**src/rtl/slt_serial_cmp.sv**
```systemverilog
`default_nettype none
// ============================================================================
// Module      : slt_serial_cmp
// Description : Multi-cycle set-less-than unit. The operands are subtracted
//               four bits per cycle, least-significant nibble first, as
//               x + ~y + 1 with the carry chained between cycles. The result
//               is a corrected signed less-than flag plus the signed-overflow
//               flag of x - y. Valid/ready handshake on input and output.
// Revision    : 1.0 - initial release
// ----------------------------------------------------------------------------
// Parameters
//   WIDTH      operand width, multiple of 4 (NSLICE = WIDTH/4 slice cycles)
// Ports
//   clk        clock, rising edge
//   rst_n      asynchronous active-low reset
//   in_valid   operand pair valid          in_ready   unit can accept a pair
//   x, y       operands, two's complement
//   out_valid  result valid                out_ready  consumer takes result
//   set        x < y                       overflow   signed overflow of x - y
//   busy       unit is in RUN or DONE
//   uns        (SLT_UNSIGNED_EN only) 1 = unsigned compare, sampled on accept
// Configuration
//   SLT_UNSIGNED_EN  when defined, adds the uns port and the unsigned mode
// Timing
//   Accept on edge E0, slices processed on E1..E(NSLICE), out_valid rises on
//   E(NSLICE+1) and holds until out_ready is seen.
// ============================================================================
module slt_serial_cmp #(
  parameter int WIDTH = 32
) (
  input  logic             clk,
  input  logic             rst_n,
  input  logic             in_valid,
  output logic             in_ready,
  input  logic [WIDTH-1:0] x,
  input  logic [WIDTH-1:0] y,
  output logic             out_valid,
  input  logic             out_ready,
  output logic             set,
  output logic             overflow,
  output logic             busy
`ifdef SLT_UNSIGNED_EN
  ,
  input  logic             uns
`endif
);

  localparam int NSLICE = WIDTH / 4;
  localparam int IDXW   = (NSLICE > 1) ? $clog2(NSLICE) : 1;
  localparam logic [IDXW-1:0] LAST_IDX = IDXW'(NSLICE - 1);

  typedef enum logic [1:0] {
    S_IDLE = 2'd0,
    S_RUN  = 2'd1,
    S_DONE = 2'd2
  } state_t;

  // --------------------------------------------------------------------------
  // State
  // --------------------------------------------------------------------------
  state_t           state_q,     state_d;
  logic [IDXW-1:0]  idx_q,       idx_d;
  logic             carry_q,     carry_d;
  logic [WIDTH-1:0] xa_q,        xa_d;
  logic [WIDTH-1:0] yb_q,        yb_d;
  logic             msb_q,       msb_d;
  logic             ovf_q,       ovf_d;
  logic             out_valid_q, out_valid_d;
  logic             set_q,       set_d;
  logic             overflow_q,  overflow_d;
`ifdef SLT_UNSIGNED_EN
  logic             uns_q,       uns_d;
`endif

  // --------------------------------------------------------------------------
  // 4-bit subtract slice on the nibble selected by idx_q
  // --------------------------------------------------------------------------
  logic [3:0] x_nib;
  logic [3:0] y_nib;
  logic [4:0] sum5;
  logic [3:0] low4;
  logic       c_into_3;
  logic       c_out;

  always_comb begin
    x_nib    = xa_q[idx_q*4 +: 4];
    y_nib    = yb_q[idx_q*4 +: 4];
    sum5     = {1'b0, x_nib} + {1'b0, y_nib} + {4'b0000, carry_q};
    // Sum of the low three bits only; its bit 3 is the carry into bit 3,
    // needed for the overflow flag on the most-significant slice.
    low4     = {1'b0, x_nib[2:0]} + {1'b0, y_nib[2:0]} + {3'b000, carry_q};
    c_into_3 = low4[3];
    c_out    = sum5[4];
  end

  // --------------------------------------------------------------------------
  // Next-state logic
  // --------------------------------------------------------------------------
  always_comb begin
    state_d     = state_q;
    idx_d       = idx_q;
    carry_d     = carry_q;
    xa_d        = xa_q;
    yb_d        = yb_q;
    msb_d       = msb_q;
    ovf_d       = ovf_q;
    out_valid_d = out_valid_q;
    set_d       = set_q;
    overflow_d  = overflow_q;
`ifdef SLT_UNSIGNED_EN
    uns_d       = uns_q;
`endif

    case (state_q)
      S_IDLE: begin
        if (in_valid) begin
          // Store ~y so the slice only ever adds; the +1 enters as carry-in.
          xa_d    = x;
          yb_d    = ~y;
          carry_d = 1'b1;
          idx_d   = '0;
          state_d = S_RUN;
`ifdef SLT_UNSIGNED_EN
          uns_d   = uns;
`endif
        end
      end

      S_RUN: begin
        carry_d = c_out;
        if (idx_q == LAST_IDX) begin
          // idx stays at the last slice; it is only cleared on accept.
          msb_d   = sum5[3];
          ovf_d   = c_into_3 ^ c_out;
          state_d = S_DONE;
        end else begin
          idx_d = idx_q + 1'b1;
        end
      end

      S_DONE: begin
        if (!out_valid_q) begin
          // First DONE cycle: publish the result. carry_q now holds the
          // final carry-out of the whole subtraction.
          out_valid_d = 1'b1;
`ifdef SLT_UNSIGNED_EN
          if (uns_q) begin
            set_d      = ~carry_q;
            overflow_d = 1'b0;
          end else begin
            set_d      = msb_q ^ ovf_q;
            overflow_d = ovf_q;
          end
`else
          set_d      = msb_q ^ ovf_q;
          overflow_d = ovf_q;
`endif
        end else if (out_ready) begin
          out_valid_d = 1'b0;
          set_d       = 1'b0;
          overflow_d  = 1'b0;
          state_d     = S_IDLE;
        end
      end

      default: begin
        state_d = S_IDLE;
      end
    endcase
  end

  // --------------------------------------------------------------------------
  // Registers
  // --------------------------------------------------------------------------
  always_ff @(posedge clk or negedge rst_n) begin
    if (!rst_n) begin
      state_q     <= S_IDLE;
      idx_q       <= '0;
      carry_q     <= 1'b0;
      xa_q        <= '0;
      yb_q        <= '0;
      msb_q       <= 1'b0;
      ovf_q       <= 1'b0;
      out_valid_q <= 1'b0;
      set_q       <= 1'b0;
      overflow_q  <= 1'b0;
`ifdef SLT_UNSIGNED_EN
      uns_q       <= 1'b0;
`endif
    end else begin
      state_q     <= state_d;
      idx_q       <= idx_d;
      carry_q     <= carry_d;
      xa_q        <= xa_d;
      yb_q        <= yb_d;
      msb_q       <= msb_d;
      ovf_q       <= ovf_d;
      out_valid_q <= out_valid_d;
      set_q       <= set_d;
      overflow_q  <= overflow_d;
`ifdef SLT_UNSIGNED_EN
      uns_q       <= uns_d;
`endif
    end
  end

  // --------------------------------------------------------------------------
  // Outputs: all derived directly from flops
  // --------------------------------------------------------------------------
  assign in_ready  = (state_q == S_IDLE);
  assign busy      = (state_q != S_IDLE);
  assign out_valid = out_valid_q;
  assign set       = set_q;
  assign overflow  = overflow_q;

endmodule
`default_nettype wire

```
**config.mk**
```make
export PLATFORM = asap7
export DESIGN_NAME = slt_serial_cmp
export DESIGN_NICKNAME = d
export VERILOG_FILES = /design/src/rtl/slt_serial_cmp.sv
export SDC_FILE = /design/constraint.sdc
export NUM_CORES = 1
export LEC_CHECK = 0
export ABC_AREA = 1
export BUFFER_PORTS_ARGS = -buffer_cell BUFx2_ASAP7_75t_R
export CORE_AREA = 3 3 15.7 15.9
export CORNER = BC
export CTS_CLUSTER_SIZE = 24
export DETAILED_ROUTE_END_ITERATION = 8
export DIE_AREA = 0 0 18.7 18.9
export GPL_ROUTABILITY_DRIVEN = 0
export PLACE_DENSITY_LB_ADDON = 0.12
export SLEW_MARGIN = 20
export SYNTH_ARGS = -nofsm -noshare
export SYNTH_HDL_FRONTEND = slang
export SYNTH_SLANG_ARGS = --single-unit
```
**constraint.sdc**
```tcl
# times in ps, capacitances in fF
create_clock -name clk -period 310 [get_ports clk]
set_input_delay 31 -clock clk [delete_from_list [all_inputs] [get_ports clk]]
set_output_delay 31 -clock clk [all_outputs]
set_load 0.5 [all_outputs]
```
# Yosys cells after proc, flatten, opt, wreduce, memory -nomap -nowiden
# Index checks and enable logic that the tools add are counted.
[word_totals] out_inout_bits=5 ff_bits=75 elab_cells=53
[classes] bitwise=3 n_addsub=5 shift=2 eq_ne=9 mux=15 n_reduce_logical=9
[op_table] operator="$shiftx 32x6->4" n=2
[op_table] operator="$not 32->32" n=1
[op_table] operator="$ne 2x2->1 const B" n=6
[op_table] operator="$mux 2" n=4
[op_table] operator="$reduce_and 2->1" n=4
[op_table] operator="$mux 1" n=6
[op_table] operator="$mux 3" n=2
[op_table] operator="$pmux 2 s3" n=1
[op_table] operator="$pmux 3 s2" n=1
[op_table] operator="$add 4x4->5" n=1
[op_table] operator="$add 5x1->5" n=1
[op_table] operator="$add 3x3->4" n=1
[op_table] operator="$add 4x1->4" n=1
[op_table] operator="$reduce_and 4->1" n=1
[op_table] operator="$reduce_bool 2->1" n=2
[op_table] operator="$add 3x1->3 const B" n=1
[op_table] operator="$eq 3x3->1 const B" n=1
[op_table] operator="$reduce_and 3->1" n=1
[op_table] operator="$eq 2x1->1 const B" n=1
[op_table] operator="$eq 2x2->1 const B" n=1
[op_table] operator="$logic_not 2->1" n=1
[op_table] operator="$pmux 1 s2" n=1
[op_table] operator="$xor 1x1->1" n=2

# Longest topological paths before layout
[depth] depth_word=4 mapped_depth=14 depth_no_buf=12

# Worst setup path after synthesis
# OpenSTA, ideal clock, no wires.
[synth_path] path_kind="flip-flop to flip-flop" from="reg idx_q[0]" to="reg ovf_q" setup_ps=15.1 path_buffers=2 stages_incl_launch_ff=12 arrival_time_ps=194.9 path_slack_ps=100.0 path_cell_list="DFFASRHQNx1 > BUFx12f > BUFx6f > AOI21x1 > OAI21x1 > AOI21x1 > NOR2x1 > NAND2x1 > OAI21x1 > OAI21x1 > NOR2x1 > OAI21x1"
[synth_via] elab_chain_len=4 elab_cells_between_ends=9 classes_between="add/sub: 4; eq/ne: 1; shift: 2; bitwise: 1; reduce/logical: 1"
[synth_lines] element="from (decl)" line_no="62" text="logic [IDXW-1:0] idx_q, idx_d;"
[synth_lines] element="from (signal assigned)" line_no="192" text="idx_q <= idx_d;"
[synth_lines] element="$shiftx 32x6->4 (on tied branches)" line_no="86, 87"
[synth_lines] element="$add 4x4->5 / $add 3x3->4 (equally long branches)" line_no="88, 91"
[synth_lines] element="$add 5x1->5 / $add 4x1->4 (equally long branches)" line_no="88, 91"
[synth_lines] element="$xor 1x1->1" line_no="134" text="ovf_d = c_into_3 ^ c_out;"
[synth_lines] element="to (signal assigned)" line_no="197" text="ovf_q <= ovf_d;"
[synth_lines] element="to (decl)" line_no="67" text="logic ovf_q, ovf_d;"
# Parallel ways exist; a longest one is shown, timed or not.
# A chain may end at the register's enable or synchronous reset.

# Worst setup path in the final report
[layout_path] from="reg idx_q[0]" to="reg msb_q"
[layout_via] elab_chain_len=3 elab_cells_between_ends=6 classes_between="add/sub: 2; eq/ne: 1; shift: 2; reduce/logical: 1"
[layout_lines] element="$shiftx 32x6->4 (on tied branches)" line_no="86, 87"
[layout_lines] element="$add 4x4->5" line_no="88" text="sum5 = {1'b0, x_nib} + {1'b0, y_nib} + {4'b0000, carry_q};"
[layout_lines] element="$add 5x1->5" line_no="88"
[layout_lines] element="to (signal assigned)" line_no="196" text="msb_q <= msb_d;"
[layout_lines] element="to (decl)" line_no="66" text="logic msb_q, msb_d;"
# Parallel ways exist; a longest one is shown, timed or not.

==> results.txt <==
worst r2r src = idx_q[0]$_DFFE_PN0P_
r2r endpoint = msb_q$_DFFE_PN0P_
Mapped Avg Cell Area = 0.145 um^2
Die ar. = 353 um^2
setup slack after layout = 60.5 ps
Critical path origin = idx_q[0]$_DFFE_PN0P_
hold slack final = 5.63 ps
min Tclk post-route = 250 ps
Top Ports = 73
insertion delay to the later sink of the worst-skew pair = 48 ps
fin area = 80.1 um^2
startpoint types = flip-flop
worst-case vdd ir drop = 6990 uV
Setup-failing EPs final = 0
Via density = 5.98
ANT cells = 0
Starting Density = 40.0%
post-detailed-route count of antenna-violating nets = 0
WS Path Type = reg -> reg
Synth Flop Type = DFFASRHQNx1
Clk pin slew, worst setup/hold paths = 18 ps
Power Density = 29200 nW/um^2
fill count = 881
wire length per cell = 1.85 um
Root Buffer = BUFx4
footprint of the multi-input gates = 29.2 um^2
vias in the first global route = 4557
All-Layer GR Usage = 5.03%
Gate Count Post-Synth = 433
setup_tns = 0 ps
total global routing overflow = 0
FP Rows = 46
RSZ-0062 raised after global routing = no
Final Hold Vio Count = 0
Area Overhead vs Synth = 27.4%
register area share after synthesis = 45.2%
Max Clk Rate = 4.01 GHz
fin. max-slew vios = 0
CP Max Fanout = 24
P_leak = 35.3 nW
worst slew pin tran = 142 ps
#FFs+latches synth = 75
outcome = finished clean
Synth cell types = 29
maximum clock path buffer count = 2
post_cts resized = 0
worst rel slew slack = 55.6%
Die Height = 18.9 um
total CTS buffers = 9
# H-tree levels = 3
largest net degree at the start of global routing = 42
core area = 157 um^2
quantity of I/O buffers inserted on ports = 72
starting DRC count in detailed routing = 108
worst path required time = 344 ps
Vias = 4560
# clock sinks = 75
CTS tree = built
register area = 28.4 um^2
Crit. End Element = flip-flop
final WL = 1.41 mm
Tightest Hold Check Type = in -> reg
asr flop ratio synth = 100%
CP Capture Point = msb_q$_DFFE_PN0P_
data arrival time of the worst path = 283 ps
Max Clock Skew = 2.81 ps
placed inst area = 71.3 um^2
Setup Slack @ Placement = 65.5 ps
net count reported at finish = 733
Die Span X = 18.7 um
drt pass-1 iters = 4
Tcrit/Tclk final = 80.5%
Worst R2R Setup Slack = 60 ps
Post-Syn Area = 62.9 um^2
Final Power = 2.34 mW
Reg2Reg Depth = 12
share of post-route cells with drive strength above 1 = 32.1%
Final HPWL DP = 1.04 mm
drt drc = 0
max-cap viol count = 0
Ys Warns = 1
first-pass GRT wire length = 2.28 mm
==> report_power, final <==
group / switching (mW) / total [mW] / internal (mW)
clock network: 0.124 / 0.284 / 0.160
logic: 0.752 / 1.29 / 0.536
registers: 0.149 / 0.767 / 0.618
total: 1.03 / 2.34 / 1.31
==> placed cells by master, fill, tap and decap left out, drive strengths merged, types with 2 or more instances in the layout <==
| master | Yosys | final |
|---|---|---|
| BUF | 29 | 192 |
| AO21 | 92 | 92 |
| NOR2 | 80 | 80 |
| DFFASRHQN | 75 | 75 |
| TIEHI | 1 | 75 |
| OAI21 | 57 | 57 |
| INV | 30 | 30 |
| NAND2 | 25 | 25 |
| AOI21 | 24 | 24 |
| AND2 | 8 | 8 |
| OA21 | 2 | 2 |
| NAND3 | 2 | 2 |
| AO22 | 2 | 2 |
| AND3 | 2 | 2 |
==> timing repair <==
action / CTS / global route
hold endpoints to repair: 64 / 1
setup endpoints to repair: 0 / 0
hold buffers: 92 / 1
setup buffers: 0 / 0
==> synthesized netlist by cell type (3+ instances only) <==
| cell type | number | area share, % |
|---|---|---|
| AO21x1 | 92 | 13 |
| AOI21x1 | 24 | 4.5 |
| BUFx6f | 5 | 1.2 |
| NOR2x1 | 77 | 11 |
| DFFASRHQNx1 | 75 | 45 |
| NAND2x1 | 24 | 3.3 |
| NOR2x2 | 3 | 0.70 |
| INVx2 | 3 | 0.28 |
| BUFx2 | 16 | 1.9 |
| BUFx12f | 5 | 2.1 |
| OAI21x1 | 57 | 11 |
| INVx1 | 25 | 1.7 |
| AND2x2 | 7 | 0.97 |
==> state kept, by name, indices dropped and copies added (netlist names) <==
name       count
yb_q          32
out_valid      1
ovf_q          1
idx_q          3
carry_q        1
msb_q          1
state_q        2
set            1
xa_q          32
overflow       1
==> worst min path at each step <==
stage / start / endpoint / slack [ps] / depth (start not counted)
5_1_grt: x[15] / xa_q[15]$_DFFE_PN0P_ / 2 / 3
6_report: x[6] / xa_q[6]$_DFFE_PN0P_ / 6 / 3
3_3_place_gp: y[22] / yb_q[22]$_DFFE_PN0P_ / 38 / 2
2_1_floorplan: rst_n / carry_q$_DFFE_PN0P_ / 14 / 0
3_5_place_dp: y[14] / yb_q[14]$_DFFE_PN0P_ / 38 / 2
4_1_cts: out_ready / state_q[1]$_DFFE_PN0P_ / 0.9 / 3
==> stage by stage <==
step / instances / util (%)
2_1_floorplan: 507 / -
3_3_place_gp: 653 / 45.4
3_5_place_dp: 653 / 45.4
4_1_cts: 761 / 51.0
5_1_grt: 762 / 51.0
6_report: 762 / 51.0
==> cells by family after synthesis <==
family / after synthesis / share of synthesized area (%)
buffers and inverters: 59 / 8.30
other: 1 / 0.0696
flip-flops: 75 / 45.2
AND/OR/NAND/NOR: 119 / 17.4
AO/OA/AOI/OAI: 178 / 28.8
XOR/XNOR: 1 / 0.255
==> final cells by class <==
class                   count  area share (%)
clock buffers              16            2.55
multi-input cells         298            36.4
inverters                  30            1.86
repair buffers            176            16.2
flip-flops and latches     75            35.5
well taps                  92            3.35
tie cells                  75            4.10
==> routing by layer <==
layer / track usage, % / wire length (um) / vias to the layer above
M1: - / - / 1817
M2: 11.1 / 562 / 2477
M3: 8.29 / 592 / 216
M4: 2.58 / 138 / 50
M5: 3.07 / 115 / 0
M6: 0 / 0 / 0
M7: 0 / 0 / -
==> critical path, cell delays in order (launching register included) <==
cell and delay [ps]:
DFFASRHQNx1 62, BUFx3 39, NOR2x1 16, OAI21x1 13, AOI21x1 11, NOR2x1 9
INVx1 11, AND2x4 16, INVx2 5, OAI21x1 15, NAND2x2 13, INVx2 6
OAI21x1 8
Note: power is estimated with default switching activity, not from simulation.
